**config.mk**
```make
export PLATFORM = asap7
export DESIGN_NAME = hazard_ctrl_p
export DESIGN_NICKNAME = d
export VERILOG_FILES = /design/src/rtl/hazard_pkg.sv /design/src/rtl/hazard_fwd_cmp.sv /design/src/rtl/hazard_ctrl_p.sv
export SDC_FILE = /design/constraint.sdc
export NUM_CORES = 1
export LEC_CHECK = 0
export BUFFER_PORTS_ARGS = -buffer_cell BUFx2_ASAP7_75t_R
export CAP_MARGIN = 10
export CORE_MARGIN = 2
export CORE_UTILIZATION = 44
export CORNER = BC
export CTS_BUF_LIST = BUFx4_ASAP7_75t_R
export DETAILED_ROUTE_END_ITERATION = 16
export PLACE_DENSITY = 0.85
export SKIP_LAST_GASP = 1
export SYNTH_ARGS = -nofsm -noshare
export SYNTH_HDL_FRONTEND = slang
export SYNTH_SLANG_ARGS = --single-unit
```
**constraint.sdc**
```tcl
# times in ps, capacitances in fF
create_clock -name clk -period 230 [get_ports clk]
set_input_delay 46 -clock clk [delete_from_list [all_inputs] [get_ports clk]]
set_output_delay 46 -clock clk [all_outputs]
set_load 2 [all_outputs]
```
**src/rtl/hazard_pkg.sv**
```systemverilog
// Shared constants for the hazard controller: bypass selects, cache FSM encodings, clog2.
// No logic; imported by hazard_ctrl_p and hazard_fwd_cmp.
package hazard_pkg;

  localparam logic [1:0] FWD_RF  = 2'b00;
  localparam logic [1:0] FWD_MEM = 2'b01;
  localparam logic [1:0] FWD_WB  = 2'b10;

  typedef enum logic {
    D_IDLE = 1'b0,
    D_BUSY = 1'b1
  } dstate_e;

  typedef enum logic [1:0] {
    I_IDLE = 2'd0,
    I_MISS = 2'd1,
    I_DROP = 2'd2
  } istate_e;

  function automatic int clog2(input int v);
    int r;
    r = 0;
    for (int i = 0; i < 31; i++) begin
      if ((1 << i) < v) r = i + 1;
    end
    return r;
  endfunction

endpackage

```
**src/rtl/hazard_fwd_cmp.sv**
```systemverilog
// Source/destination match: hit when the producer writes a nonzero register equal to src.
// Purely combinational, no handshake.
module hazard_fwd_cmp
  import hazard_pkg::*;
#(
  parameter int RA_W = 5
) (
  input  logic [RA_W-1:0] src,
  input  logic [RA_W-1:0] dst,
  input  logic            we,
  output logic            hit
);

  assign hit = we && (dst != '0) && (dst == src);

endmodule

```
**src/rtl/hazard_ctrl_p.sv**
```systemverilog
// Hazard/forwarding controller for the 5-stage pipeline; enables are same-cycle combinational.
// Optional per-cause stall counters under HAZARD_STALL_CNT_EN.
module hazard_ctrl_p
  import hazard_pkg::*;
#(
  parameter int RA_W   = 5,
  parameter int MD_LAT = 32
`ifdef HAZARD_STALL_CNT_EN
  , parameter int CNT_W = 32
`endif
) (
  input  logic            clk,
  input  logic            rst,
  input  logic [RA_W-1:0] ID_RS,
  input  logic [RA_W-1:0] ID_RT,
  input  logic            ID_RSUse,
  input  logic            ID_RTUse,
  input  logic            ID_HiLoUse,
  input  logic            BJOp,
  input  logic [RA_W-1:0] EX_RS,
  input  logic [RA_W-1:0] EX_RT,
  input  logic [RA_W-1:0] EX_RD,
  input  logic            EX_RFWr,
  input  logic            EX_LdUse,
  input  logic [RA_W-1:0] MEM_RD,
  input  logic            MEM_RFWr,
  input  logic            MEM_LdUse,
  input  logic [RA_W-1:0] WB_RD,
  input  logic            WB_RFWr,
  input  logic            md_start,
  input  logic            MEM_ex,
  input  logic            MEM_eret_flush,
  input  logic            MEM_dreq,
  input  logic            dCache_data_ok,
  input  logic            if_req,
  input  logic            iCache_data_ok,
  output logic [1:0]      FwdA,
  output logic [1:0]      FwdB,
  output logic            BrFwdA,
  output logic            BrFwdB,
  output logic            PCWr,
  output logic            IF_IDWr,
  output logic            ID_EXBubble,
  output logic            EX_MEMWr,
  output logic            MEM_WBWr,
  output logic            IF_IDFlush,
  output logic            pipe_flush,
  output logic            isStall
`ifdef HAZARD_STALL_CNT_EN
  , output logic [CNT_W-1:0] load_stall_cnt
  , output logic [CNT_W-1:0] br_stall_cnt
  , output logic [CNT_W-1:0] md_stall_cnt
  , output logic [CNT_W-1:0] dc_stall_cnt
  , output logic [CNT_W-1:0] ic_stall_cnt
`endif
);

  localparam int              MD_W    = clog2(MD_LAT + 1);
  localparam logic [MD_W-1:0] MD_LOAD = MD_W'(MD_LAT);

  logic mem_a, wb_a, mem_b, wb_b, ex_s, ex_t, me_s, me_t;

  hazard_fwd_cmp #(.RA_W(RA_W)) u_mem_a (.src(EX_RS), .dst(MEM_RD), .we(MEM_RFWr), .hit(mem_a));
  hazard_fwd_cmp #(.RA_W(RA_W)) u_wb_a  (.src(EX_RS), .dst(WB_RD),  .we(WB_RFWr),  .hit(wb_a));
  hazard_fwd_cmp #(.RA_W(RA_W)) u_mem_b (.src(EX_RT), .dst(MEM_RD), .we(MEM_RFWr), .hit(mem_b));
  hazard_fwd_cmp #(.RA_W(RA_W)) u_wb_b  (.src(EX_RT), .dst(WB_RD),  .we(WB_RFWr),  .hit(wb_b));
  hazard_fwd_cmp #(.RA_W(RA_W)) u_ex_s  (.src(ID_RS), .dst(EX_RD),  .we(EX_RFWr),  .hit(ex_s));
  hazard_fwd_cmp #(.RA_W(RA_W)) u_ex_t  (.src(ID_RT), .dst(EX_RD),  .we(EX_RFWr),  .hit(ex_t));
  hazard_fwd_cmp #(.RA_W(RA_W)) u_me_s  (.src(ID_RS), .dst(MEM_RD), .we(MEM_RFWr), .hit(me_s));
  hazard_fwd_cmp #(.RA_W(RA_W)) u_me_t  (.src(ID_RT), .dst(MEM_RD), .we(MEM_RFWr), .hit(me_t));

  assign FwdA   = mem_a ? FWD_MEM : (wb_a ? FWD_WB : FWD_RF);
  assign FwdB   = mem_b ? FWD_MEM : (wb_b ? FWD_WB : FWD_RF);
  assign BrFwdA = BJOp & ~MEM_LdUse & me_s;
  assign BrFwdB = BJOp & ~MEM_LdUse & me_t;

  logic [MD_W-1:0] md_cnt_q, md_cnt_d;
  dstate_e         d_q, d_d;
  istate_e         i_q, i_d;

  logic id_ex_use, id_mem_use, il_load, il_br, il_md, interlock;
  logic redirect, dfreeze, ihold;

  assign id_ex_use  = (ex_s & ID_RSUse) | (ex_t & ID_RTUse);
  assign id_mem_use = (me_s & ID_RSUse) | (me_t & ID_RTUse);
  assign il_load    = EX_LdUse & id_ex_use;
  assign il_br      = BJOp & (id_ex_use | (MEM_LdUse & id_mem_use));
  assign il_md      = ID_HiLoUse & (md_cnt_q != '0);
  assign interlock  = il_load | il_br | il_md;

  // A redirect kills the MEM instruction, so its D-cache request must not freeze anything.
  assign redirect = MEM_ex | MEM_eret_flush;
  assign dfreeze  = MEM_dreq & ~dCache_data_ok & ~redirect;
  assign ihold    = (i_q == I_DROP) | (~iCache_data_ok & ((i_q == I_MISS) | if_req));

  always_comb begin
    md_cnt_d = md_cnt_q;
    if (md_start && (md_cnt_q == '0)) md_cnt_d = MD_LOAD;
    else if (md_cnt_q != '0)          md_cnt_d = md_cnt_q - 1'b1;

    d_d = d_q;
    case (d_q)
      D_IDLE:  if (dfreeze) d_d = D_BUSY;
      D_BUSY:  if (dCache_data_ok) d_d = D_IDLE;
      default: d_d = D_IDLE;
    endcase

    i_d = i_q;
    case (i_q)
      I_IDLE: if (if_req && !iCache_data_ok) i_d = I_MISS;
      I_MISS: begin
        if (iCache_data_ok) i_d = I_IDLE;
        else if (redirect)  i_d = I_DROP;
      end
      I_DROP:  if (iCache_data_ok) i_d = I_IDLE;
      default: i_d = I_IDLE;
    endcase
  end

  always_ff @(posedge clk) begin
    if (rst) begin
      md_cnt_q <= '0;
      d_q      <= D_IDLE;
      i_q      <= I_IDLE;
    end else begin
      md_cnt_q <= md_cnt_d;
      d_q      <= d_d;
      i_q      <= i_d;
    end
  end

  always_comb begin
    PCWr        = 1'b1;
    IF_IDWr     = 1'b1;
    ID_EXBubble = 1'b0;
    EX_MEMWr    = 1'b1;
    MEM_WBWr    = 1'b1;
    pipe_flush  = 1'b0;
    IF_IDFlush  = 1'b0;
    if (rst) begin
      PCWr        = 1'b0;
      IF_IDWr     = 1'b0;
      ID_EXBubble = 1'b1;
    end else begin
      // The wrong-path fetch finally returning is thrown away while the front end stays held.
      IF_IDFlush = (i_q == I_DROP) & iCache_data_ok;
      if (redirect) begin
        pipe_flush  = 1'b1;
        ID_EXBubble = 1'b1;
      end else if (dfreeze) begin
        PCWr     = 1'b0;
        IF_IDWr  = 1'b0;
        EX_MEMWr = 1'b0;
        MEM_WBWr = 1'b0;
      end else if (ihold || interlock) begin
        PCWr        = 1'b0;
        IF_IDWr     = 1'b0;
        ID_EXBubble = 1'b1;
      end
    end
  end

  assign isStall = ~PCWr | dfreeze;

`ifdef HAZARD_STALL_CNT_EN
  logic [4:0]            win;
  logic [4:0][CNT_W-1:0] cnt_q, cnt_d;
  logic                  fe_ok;

  assign fe_ok  = ~rst & ~redirect & ~dfreeze & ~ihold;
  assign win[0] = fe_ok & il_load;
  assign win[1] = fe_ok & ~il_load & il_br;
  assign win[2] = fe_ok & ~il_load & ~il_br & il_md;
  assign win[3] = ~rst & ~redirect & dfreeze;
  assign win[4] = ~rst & ~redirect & ~dfreeze & ihold;

  always_comb begin
    cnt_d = cnt_q;
    for (int k = 0; k < 5; k++) begin
      if (win[k] && (cnt_q[k] != '1)) cnt_d[k] = cnt_q[k] + 1'b1;
    end
  end

  always_ff @(posedge clk) begin
    if (rst) cnt_q <= '0;
    else     cnt_q <= cnt_d;
  end

  assign load_stall_cnt = cnt_q[0];
  assign br_stall_cnt   = cnt_q[1];
  assign md_stall_cnt   = cnt_q[2];
  assign dc_stall_cnt   = cnt_q[3];
  assign ic_stall_cnt   = cnt_q[4];
`endif

endmodule

```
Yosys cells after proc, flatten, opt, wreduce, memory -nomap -nowiden:

Index checks and enable logic that the tools add are counted.
W data, S select, Z words.

* flip-flop bits (word level): 8
* bits of input ports: 53
* output and inout bits: 14
* word-level logic and storage cells: 95

* add/sub/neg operators: 1
* equal/unequal tests: 13
* multiplexer cells: 25
* bitwise logic cells: 29
* reductions and logical operators: 24

Operator list (count)
* $eq A5 B5 Y1: 8
* $mux W2: 8
* $and A1 B1 Y1: 15
* $reduce_bool A5 Y1: 3
* $mux W1: 14
* $logic_and A1 B1 Y1: 13
* $mux W6: 2
* $or A1 B1 Y1: 9
* $logic_not A6 Y1: 1
* $pmux W2 S3: 1
* $reduce_bool A6 Y1: 1
* $sub A6 B1 Y6 const B: 1
* $not A1 Y1: 5
* $ne A2 B2 Y1 const B: 2
* $ne A3 B3 Y1 const B: 1
* $reduce_and A3 Y1: 1
* $eq A2 B1 Y1 const B: 1
* $eq A2 B2 Y1 const B: 1
* $logic_not A2 Y1: 1
* $reduce_bool A2 Y1: 1
* $reduce_or A2 Y1: 1
* $logic_not A1 Y1: 1
* $logic_or A1 B1 Y1: 1

Longest topological paths before layout:

Gate-level depths: netlist of run 1.

* depth in word-level cells: 17
* depth in mapped cells: 7
* mapped depth without buffers: 6

Cells and area by module:

A second synthesis of run 1 with hierarchy kept.

* cell total of the unflattened synthesis: 147
* area total of the unflattened synthesis: 18.939 µm²

Modules (own cells, without submodules)
* hazard_fwd_cmp: times used 8, cells each 10, area each 1.385 µm², seq. area each 0.000 µm²
* hazard_ctrl_p: times used 1, cells each 67, area each 7.859 µm², seq. area each 2.333 µm²

Least setup slack after synthesis of run 1:

No wires, ideal clock.

* path type: input to output
* start: in MEM_RD[1]
* end: out PCWr
* data arrival time: 194.8 ps
* data required time: 184.0 ps
* setup slack: -10.8 ps
* stages: 7
* buffers on the path: 2
* cell sequence: BUFx3 -> OR5x1 -> AND2x2 -> AO32x1 -> AO32x1 -> OAI22x1 -> BUFx2

* longest elaborated chain between the ends: 15
* elaborated cells on any way between the ends: 19
* those cells by class: 2 x eq/ne; 4 x mux; 8 x bitwise; 5 x reduce/logical

RTL lines
* start: declaration: RTL line hazard_ctrl_p.sv:25 `input logic [RA_W-1:0] MEM_RD,`
* $reduce_bool A5 Y1: RTL line hazard_fwd_cmp.sv:14 `assign hit = we && (dst != '0) && (dst == src);`
* $logic_and A1 B1 Y1 (2 in a row): RTL line hazard_fwd_cmp.sv:14
* $and A1 B1 Y1: RTL line hazard_ctrl_p.sv:85 `assign id_mem_use = (me_s & ID_RSUse) | (me_t & ID_RTUse);`
* $or A1 B1 Y1 (*): RTL line hazard_ctrl_p.sv:85
* $and A1 B1 Y1 (*): RTL line hazard_ctrl_p.sv:87 `assign il_br = BJOp & (id_ex_use | (MEM_LdUse & id_mem_use));`
* $or A1 B1 Y1 (*): RTL line hazard_ctrl_p.sv:87
* $and A1 B1 Y1 (*): RTL line hazard_ctrl_p.sv:87
* $or A1 B1 Y1 (*) (2 in a row): RTL line hazard_ctrl_p.sv:89 `assign interlock = il_load | il_br | il_md;`
* $logic_or A1 B1 Y1 (*): RTL line hazard_ctrl_p.sv:155 `end else if (ihold || interlock) begin`
* $mux W1 (*) (4 in a row)
* end: declaration: RTL line hazard_ctrl_p.sv:41 `output logic PCWr,`

Mark *: on every way between the ends. The rest lies on a longest branch, timed or not.

Worst setup path in the final report of run 1:

* start: reg md_cnt_q[0]
* end: out ID_EXBubble

* longest elaborated chain between the ends: 8

RTL lines
* start: declaration: RTL line hazard_ctrl_p.sv:77 `logic [MD_W-1:0] md_cnt_q, md_cnt_d;`
* start signal: assignment: RTL line hazard_ctrl_p.sv:126 `md_cnt_q <= md_cnt_d;`
* $reduce_bool A6 Y1: RTL line hazard_ctrl_p.sv:88 `assign il_md = ID_HiLoUse & (md_cnt_q != '0);`
* $and A1 B1 Y1: RTL line hazard_ctrl_p.sv:88
* $or A1 B1 Y1: RTL line hazard_ctrl_p.sv:89
* $logic_or A1 B1 Y1: RTL line hazard_ctrl_p.sv:155
* $mux W1: RTL line hazard_ctrl_p.sv:155
* $mux W1: RTL line hazard_ctrl_p.sv:150 `end else if (dfreeze) begin`
* $mux W1: RTL line hazard_ctrl_p.sv:147 `if (redirect) begin`
* $mux W1: RTL line hazard_ctrl_p.sv:140 `if (rst) begin`
* end: declaration: RTL line hazard_ctrl_p.sv:43 `output logic ID_EXBubble,`

No other way between the ends.

==> qor.yml, run 1 <==
ys_seq_elements: 8
post-route-cell-area_um2: 24.3
grt_max_degree: 8
crit_start: "md_cnt_q[0]$_SDFFE_PP0P_"
dpl_cell_area_um2: 23.6
grt_pass1_vias: 1520
cellPowerDensity_nw_per_um2: 18200
die_w_um: 10.1
die_h_um: 10.1
p_clk_share_pct: 13.5
final-instance-count-excl-fill: 257
vdd_drop_max_mv: 8.38
core_um2: 35.9
fill_cells: 177
h-tree-depth: 1
intPower_mw: 0.299
pwr-share-comb_pct: 63.8
cts_tree: "done"
vias: 1572
post-route-util_pct: 67.7
numCtsBuffers: 3
ios: 67
hold_path_class: "primary input to flip-flop"
reg2reg_to: "md_cnt_q[5]$_SDFFE_PP0P_"
rsz0062_at_grt: "yes"
dp_hpwl_um: 436
synth.distinct_cells: 28
synth_nets: 183
wire_per_inst_um: 1.86
synth_cells: 130
post-route-period-util_pct: 112
fmax_mhz: 3880
violations: "negative setup slack"
tns_ps: -99.1
syn_to_final_growth_pct: 47.0
placed_cells: 250
num_rows: 22
cp-endpoint: "ID_EXBubble"
final-max-slew-violation-count: 0
gp_congestion: 0.573
clk_pin_slew_ps: 10
maxCapViolCount: 0
p_total_mw: 0.443
min_period_ps: 258
cts_root_buf: "BUFx4"
synth-warning-count: 1
power.leakage_nw: 17.0
finalClockSkew_ps: 1.57
critPathMaxFanout: 2
postRouteWirelength_um: 479
die_area_um2: 103
drt_iter0_drc: 16
tightestPinTransition_ps: 42.5
crit_path_end_kind: "output port"
drive_gt1_share_pct: 69.0
required_ps: 184
syn-mean-instance-area_um2: 0.127
dp_slack_ps: -19.4
final_nets: 267
vias_per_cell: 6.12
reg2reg_setup_slack_ps: 87
seqPwrFrac_pct: 22.7
criticalPathCategory: "flip-flop to output port"
fin_ws_ps: -27.9
grt_pass1_wl_um: 724
hold_slack_ps: 36.1
rr_worst_depth: 4
hold_violations: 0
port_buffers: 66
clk_latency_ps: 35
track_usage_pct: 5.52
start_util_pct: 46.0
cts_hold_buf: 0
grt_overflow_total: 0
final_cell_mix: "BUFx2, XNOR2x2, BUFx3"
max-slew-margin-rel_pct: 86.7
num_antenna_cells: 0
status: "finished with violations"
worst_setup_path_start_kind: "flip-flop"
seq_area_frac_synth_pct: 14.1
cp.arrival_ps: 212
remaining_drc_errors: 0
layout_commonest_cell: "BUFx2"
p_sw_mw: 0.144
ant_nets: 0
cts_buffer_depth: 2
p_sw_share_pct: 32.5
setup_viol: 4
worstReg2RegStart: "md_cnt_q[0]$_SDFFE_PP0P_"
synth_area_um2: 16.5
numClockSinks: 8
dr.pass1.iters: 3
critical path: stages (launching register included):
cell and delay, ps:
DFFHQNx2 41, AND4x2 32, NAND3x2 9, AO221x1 23, AO21x1 18, OR4x1 23
OA21x2 17, BUFx3 14
synthesized netlist by cell type:
library cell / count / area share (%)
BUFx3: 2 / 1.1
AO33x2: 1 / 0.88
OA211x2: 2 / 1.4
NOR3x1: 1 / 0.97
NAND3x2: 1 / 1.8
XNOR2x2: 35 / 34
OA21x2: 7 / 4.3
DFFHQNx1: 8 / 14
OA22x2: 1 / 0.88
INVx1: 10 / 2.6
AO221x1: 3 / 2.6
AOI21x1: 2 / 1.4
AND2x2: 5 / 2.6
AND4x2: 2 / 1.4
AND4x1: 6 / 3.7
XOR2x2: 2 / 1.9
AND3x1: 9 / 4.8
OAI22x1: 2 / 1.8
NAND2x1: 2 / 1.1
BUFx2: 4 / 1.8
AND5x1: 3 / 2.1
OR2x2: 1 / 0.53
OAI21x1: 1 / 0.71
AO32x1: 2 / 1.4
OR4x1: 3 / 1.9
NOR2x1: 9 / 4.8
AO21x1: 4 / 2.1
OR5x1: 2 / 1.4
flip-flops by register name, indices dropped and copies added (netlist names):
| register | cells |
|---|---|
| md_cnt_q | 6 |
| i_q | 2 |
cell type report:
class	instances	area, um^2	share of cell area [%]
Clock buffer	4	0.408	1.68
Timing Repair Buffer	85	6.53	26.9
Sequential cell	8	2.35	9.66
Tap cell	44	1.28	5.28
Multi-Input combinational cell	106	13.3	54.7
Inverter	10	0.437	1.80
cells by family (layout without fill, tap and decap cells):
| family | after synthesis | after routing | share of synthesized area [%] |
|---|---|---|---|
| buffers and inverters | 16 | 99 | 5.47 |
| AO/OA/AOI/OAI | 25 | 25 | 17.5 |
| AND/OR/NAND/NOR | 44 | 44 | 27.0 |
| XOR/XNOR | 37 | 37 | 35.9 |
| flip-flops | 8 | 8 | 14.1 |
power by group through the flow:
stage	registers, mW	logic [mW]	clock network (mW)
CTS	0.101	0.282	0.0598
detailed placement	0.104	0.255	0
global placement	0.104	0.254	0
floorplan	0.111	0.166	0
global route	0.102	0.292	0.0616
finish	0.101	0.283	0.0596
how the worst min path moves through the flow:
stage / start / endpoint / slack (ps) / depth (start not counted)
after global placement: i_q[1]$_SDFFE_PP0P_ / i_q[0]$_SDFFE_PP0P_ / 43 / 1
after detailed placement: i_q[1]$_SDFFE_PP0P_ / i_q[0]$_SDFFE_PP0P_ / 43 / 1
after floorplan: i_q[1]$_SDFFE_PP0P_ / i_q[0]$_SDFFE_PP0P_ / 40 / 1
after CTS: iCache_data_ok / i_q[0]$_SDFFE_PP0P_ / 36 / 3
after global routing: iCache_data_ok / i_q[1]$_SDFFE_PP0P_ / 37 / 3
final: iCache_data_ok / i_q[0]$_SDFFE_PP0P_ / 36 / 3
routing by layer:
| metal | wire [um] | part of all wire [%] | global-route usage (%) | up-vias |
|---|---|---|---|---|
| M1 | - | - | - | 629 |
| M2 | 162 | 34 | 10.2 | 794 |
| M3 | 204 | 43 | 10.1 | 117 |
| M4 | 83 | 17 | 4.43 | 30 |
| M5 | 28 | 5.8 | 2.57 | 2 |
| M6 | 0 | 0 | 0 | 0 |
| M7 | 0 | 0 | 0 | - |
repair_timing:
item	CTS	global route
resized for setup	4	0
pin swaps	6	3
setup buffers	3	0
hold endpoints to repair	0	0
endpoints found under the setup margin	4	4
Note: power is estimated with default switching activity, not from simulation.
==> inputs of run 2 (changes only) <==
CORE_UTILIZATION = 48   (was 44)
PLACE_DENSITY = 0.88   (was 0.85)
clock period = 270 ps   (was 230 ps; I/O delays follow)
==> qor.yml, run 2 (same netlist as run 1, synthesis figures left out) <==
worstReg2RegStart: "md_cnt_q[1]$_SDFFE_PP0P_"
h-tree-depth: 1  # unchanged
largest_reg_flops: 6  # unchanged
port_buffers: 66  # unchanged
hold_path_class: "primary input to flip-flop"
min_period_ps: 268
drive_gt1_share_pct: 67.0  # -2.0 points
finalClockSkew_ps: 0.723  # -0.842 ps
die_h_um: 9.87  # -2.6%
p_sw_share_pct: 33.9  # +1.3 points
postRouteWirelength_um: 459  # -4.2%
vdd_drop_max_mv: 13.3  # +59%
cellPowerDensity_nw_per_um2: 15200  # -16%
critPathMaxFanout: 4  # +2
die_w_um: 9.87  # -2.6%
wire_per_inst_um: 1.87  # +0.52%
criticalPathCategory: "flip-flop to output port"
maxCapViolCount: 0  # unchanged
ant_nets: 0  # unchanged
track_usage_pct: 5.60  # +0.078 points
die_area_um2: 97.4  # -5.1%
status: "completed"
final_cell_mix: "BUFx2, XNOR2x2, BUFx3"
hp-start: "iCache_data_ok"
critical_path.cell_chain: "AND4x2, NAND3x2, AO221x1, AO21x1, OR4x1, OA21x2, BUFx3"
worst_setup_path_start_kind: "flip-flop"
final_nets: 258  # -3.4%
required_ps: 216  # +32 ps
cp.arrival_ps: 214  # +2 ps
tightestPinTransition_ps: 49.3  # +6.79 ps
p_clk_share_pct: 11.6  # -1.9 points
cts_buffer_depth: 2  # unchanged
vias: 1493  # -5.0%
seqPwrFrac_pct: 24.2  # +1.5 points
clk_latency_ps: 34  # about the same
largestRegisters: "md_cnt_q (6), i_q (2)"
drt_iter0_drc: 28  # +12
rsz0062_at_grt: "yes"
placed_cells: 238  # -4.8%
intPower_mw: 0.235  # -22%
rr_worst_depth: 4  # unchanged
post-route-period-util_pct: 99.1
num_rows: 21  # -4.5%
num_antenna_cells: 0  # unchanged
hold_violations: 0  # unchanged
numCtsBuffers: 3  # unchanged
dp_slack_ps: 5.08  # +24.5 ps
remaining_drc_errors: 0  # unchanged
crit_path_end_kind: "output port"
grt_max_degree: 9  # +1
power.leakage_nw: 16.1  # -5.1%
final-max-slew-violation-count: 0  # unchanged
cts_root_buf: "BUFx4"
clk_pin_slew_ps: 9  # about the same
numClockSinks: 8  # unchanged
gp_congestion: 0.537  # -6.1%
ios: 67  # unchanged
critPathMaxStageDelay_ps: 39  # -2 ps
holdPathStages: 3  # unchanged
syn_to_final_growth_pct: 40.9
start_util_pct: 50.5  # +4.4 points
grt_pass1_vias: 1535  # +0.99%
fmax_mhz: 3740
layout_commonest_cell: "BUFx2"
dr.pass1.iters: 3  # unchanged
dp_hpwl_um: 430  # -1.4%
fin_ws_ps: 2.38  # +30.3 ps
grt_pass1_wl_um: 716  # -1.1%
hold_slack_ps: 42.6  # +6.55 ps
core_um2: 32.8  # -8.8%
cts_hold_buf: 0  # unchanged
setup_viol: 0  # -4
crit_slowest_cell: "DFFHQNx1"
p_sw_mw: 0.120  # -17%
pwr-share-comb_pct: 64.2  # +0.4 points
final-instance-count-excl-fill: 245  # -4.7%
grt_overflow_total: 0  # unchanged
top_register: "md_cnt_q"
crit_start: "md_cnt_q[3]$_SDFFE_PP0P_"
cts_tree: "done"
max-slew-margin-rel_pct: 84.6  # -2.1 points
vias_per_cell: 6.09  # -0.37%
-- run 2: final timing paths --
check | to | slack, ps
worst min register to register | i_q[0]$_SDFFE_PP0P_ | 43
worst min-delay path | i_q[0]$_SDFFE_PP0P_ | 43
worst max register to register | md_cnt_q[5]$_SDFFE_PP0P_ | 130
worst max-delay path | ID_EXBubble | 2
-- run 2: metal layers --
metal	global-route usage (%)	wire, um	up-vias
M7	0	0	-
M6	0	0	0
M5	3.17	45	0
M4	3.81	55	50
M3	12.1	227	87
M2	8.29	130	746
M1	-	-	610
-- run 2: area by class of cell --
type	instances	area [um^2]
Clock buffer	3	0.306
Fill cell	179	9.46
Inverter	10	0.437
Multi-Input combinational cell	106	13.3
Sequential cell	8	2.33
Tap cell	42	1.22
Timing Repair Buffer	76	5.70
-- run 2: power by group through the flow --
stage	clock, mW	sequential [mW]	combinational, mW
2_1_floorplan	0	0.0937	0.144
3_3_place_gp	0	0.0883	0.195
3_5_place_dp	0	0.0890	0.199
4_1_cts	0.0415	0.0859	0.215
5_1_grt	0.0431	0.0870	0.235
6_report	0.0411	0.0860	0.228
-- run 2: timing repair --
action                                  4_1_cts  5_1_grt
pin swaps                                     4        3
setup buffers                                 3        1
gates resized for setup                       1        0
endpoints found under the setup margin        4        3
-- run 2: stage by stage --
stage               total power, mW  setup TNS (ps)  cell area (um^2)  util (%)
finish                        0.355               0              23.3      71.1
global route                  0.365           -5.05              23.3      71.1
global placement              0.283               0              22.6      69.1
floorplan                     0.238               0              16.5         -
detailed placement            0.288               0              22.6      69.1
CTS                           0.343               0              23.2      70.9
-- run 2: worst max-delay path: cells and delay by family (launching register included) --
kind	cells	cell delay, ps
buffers and inverters	1	14
AO/OA/AOI/OAI	3	60
flip-flops	1	39
AND/OR/NAND/NOR	3	66
==> inputs of run 3 (changes only) <==
ABC_AREA = 1   (was unset)
CORE_UTILIZATION = 52   (was 48)
PLACE_DENSITY = 0.89   (was 0.88)
==> qor.yml, run 3 <==
dp_hpwl_um: 452  # +5.3%
drt_iter0_drc: 8  # -71%
pwr-share-comb_pct: 65.5  # +1.3 points
grt_overflow_total: 0  # unchanged
seqPwrFrac_pct: 22.8  # -1.4 points
yosysTopAreaCell: "XNOR2x2"
grt_pass1_wl_um: 787  # +9.9%
cp.arrival_ps: 208  # -5 ps
final-max-slew-violation-count: 0  # unchanged
ys.flop_type: "DFFHQNx1"
p_clk_share_pct: 11.6  # about the same
vias: 1658  # +11%
top_register: "md_cnt_q"
intPower_mw: 0.228  # -2.7%
remaining_drc_errors: 0  # unchanged
gp_congestion: 0.545  # +1.4%
hold_slack_ps: 31.4  # -11.2 ps
critPathMaxFanout: 3  # -1
track_usage_pct: 5.46  # -0.13 points
finalClockSkew_ps: 0.893  # +0.170 ps
postRouteWirelength_um: 495  # +7.8%
cts_buffer_depth: 2  # unchanged
layout_commonest_cell: "BUFx2"
synth_area_leaders: "XNOR2x2, DFFHQNx1, XOR2x2, NOR2x1, NAND2x1"
cts_root_buf: "BUFx4"
largest_reg_flops: 6  # unchanged
die_area_um2: 109  # +12%
rsz0062_at_grt: "yes"
ys_seq_elements: 8  # unchanged
ant_nets: 0  # unchanged
synth_cells: 174  # +34%
die_h_um: 10.4  # +5.7%
worst_setup_path_start_kind: "flip-flop"
min_period_ps: 262  # -5.19 ps
fmax_mhz: 3810  # +2.0%
largestRegisters: "md_cnt_q (6), i_q (2)"
die_w_um: 10.4  # +5.7%
hold_path_class: "primary input to flip-flop"
grt_max_degree: 8  # -1
p_sw_mw: 0.126  # +5.0%
num_antenna_cells: 0  # unchanged
power.leakage_nw: 19.0  # +18%
synth_top_area_share_pct: 17.9  # -16 points
core_um2: 39.6  # +21%
clk_latency_ps: 34  # about the same
synth-warning-count: 1  # unchanged
start_util_pct: 54.3  # +3.9 points
crit_path_end_kind: "output port"
port_buffers: 66  # unchanged
cts_tree: "done"
synth_common_cells: "XNOR2x2, NOR2x1, INVx1"
cts_hold_buf: 0  # unchanged
final_nets: 295  # +14%
seq_area_frac_synth_pct: 10.8  # -3.3 points
grt_pass1_vias: 1707  # +11%
numClockSinks: 8  # unchanged
ios: 67  # unchanged
status: "completed"
setup_viol: 0  # unchanged
wire_per_inst_um: 1.73  # -7.6%
criticalPathCategory: "flip-flop to output port"
cellPowerDensity_nw_per_um2: 12800  # -16%
syn-mean-instance-area_um2: 0.124  # -2.8%
numCtsBuffers: 3  # unchanged
dr.pass1.iters: 2  # -1
p_sw_share_pct: 35.6  # +1.7 points
synth_async_sr_flop_share_pct: 0  # unchanged
synth.distinct_cells: 30  # +7.1%
num_rows: 23  # +9.5%
required_ps: 216  # about the same
maxCapViolCount: 0  # unchanged
syn_to_final_growth_pct: 28.3
clk_pin_slew_ps: 9  # about the same
final_cell_mix: "BUFx2, XNOR2x2, NOR2x1"
drive_gt1_share_pct: 53.8  # -13 points
tightestPinTransition_ps: 37.8  # -11.5 ps
synth_nets: 227  # +24%
max-slew-margin-rel_pct: 88.2  # +3.6 points
synth_area_um2: 21.5  # +30%
h-tree-depth: 1  # unchanged
fin_ws_ps: 7.57  # +5.19 ps
hold_violations: 0  # unchanged
vdd_drop_max_mv: 3.39  # -75%
vias_per_cell: 5.80  # -4.9%
synth_most_common_cell: "XNOR2x2"
dp_slack_ps: 14.2  # +9.15 ps
post-route-period-util_pct: 97.2  # -1.9 points
run 3: timing repair:
action / CTS / global route
endpoints found under the setup margin: 2 / 4
pin swaps: 1 / 4
resized for setup: 1 / 2
setup buffers: 1 / 5
cloned: 0 / 0
run 3: path summary, 6_finish.rpt:
path                                  from                  endpoint  slack, ps  depth (start not counted)
setup / recovery       i_q[1]$_SDFFE_PP0P_               ID_EXBubble          8                          9
hold / removal                         rst  md_cnt_q[5]$_SDFFE_PP0P_         31                          2
setup reg to reg  md_cnt_q[1]$_SDFFE_PP0P_  md_cnt_q[2]$_SDFFE_PP0P_         94                          7
hold reg to reg   md_cnt_q[0]$_SDFFE_PP0P_  md_cnt_q[0]$_SDFFE_PP0P_         55                          2
run 3: area by class of cell:
cell class,count,area (um^2)
sequential,8,2.33
multi-input combinational,139,17.5
fill,225,12.0
inverter,18,0.802
clock buffer,3,0.306
timing repair buffer,72,5.37
tap,46,1.34
run 3: metrics by stage:
stage | util, % | setup TNS [ps] | cell area [um^2] | power [mW] | instances
4_1_cts | 68.6 | 0 | 27.1 | 0.329 | 281
5_1_grt | 69.7 | -0.191 | 27.6 | 0.367 | 286
3_3_place_gp | 67.3 | 0 | 26.6 | 0.280 | 277
3_5_place_dp | 67.3 | 0 | 26.6 | 0.282 | 277
2_1_floorplan | - | 0 | 21.5 | 0.246 | 174
6_report | 69.7 | 0 | 27.6 | 0.355 | 286
run 3: power by group through the flow:
stage	clock network, mW	logic [mW]	registers [mW]
4_1_cts	0.0416	0.207	0.0810
5_1_grt	0.0430	0.242	0.0821
3_5_place_dp	0	0.199	0.0825
2_1_floorplan	0	0.164	0.0816
6_report	0.0413	0.232	0.0810
3_3_place_gp	0	0.197	0.0823
run 3: cell families after synthesis:
| group | share of synthesized area [%] |
|---|---|
| buf+inv | 8.47 |
| xor+xnor | 33.2 |
| flops | 10.8 |
| compound gates | 13.5 |
| simple gates | 34.0 |
run 3: worst max-delay path: stages (launching register included):
cell	delay (ps)
DFFHQNx1	43
INVx1	15
OR3x1	24
OA211x2	28
NAND2x1	14
INVx2	7
OAI21x1	6
AOI21x1	11
OAI21x1	10
BUFx3	15
run 3: routing by layer:
metal | track usage [%] | wire (um) | vias to the layer above
M1 | - | - | 688
M2 | 9.27 | 164 | 837
M3 | 11.1 | 230 | 90
M4 | 3.01 | 52 | 43
M5 | 3.40 | 48 | 0
M6 | 0 | 0 | 0
M7 | 0 | 0 | -
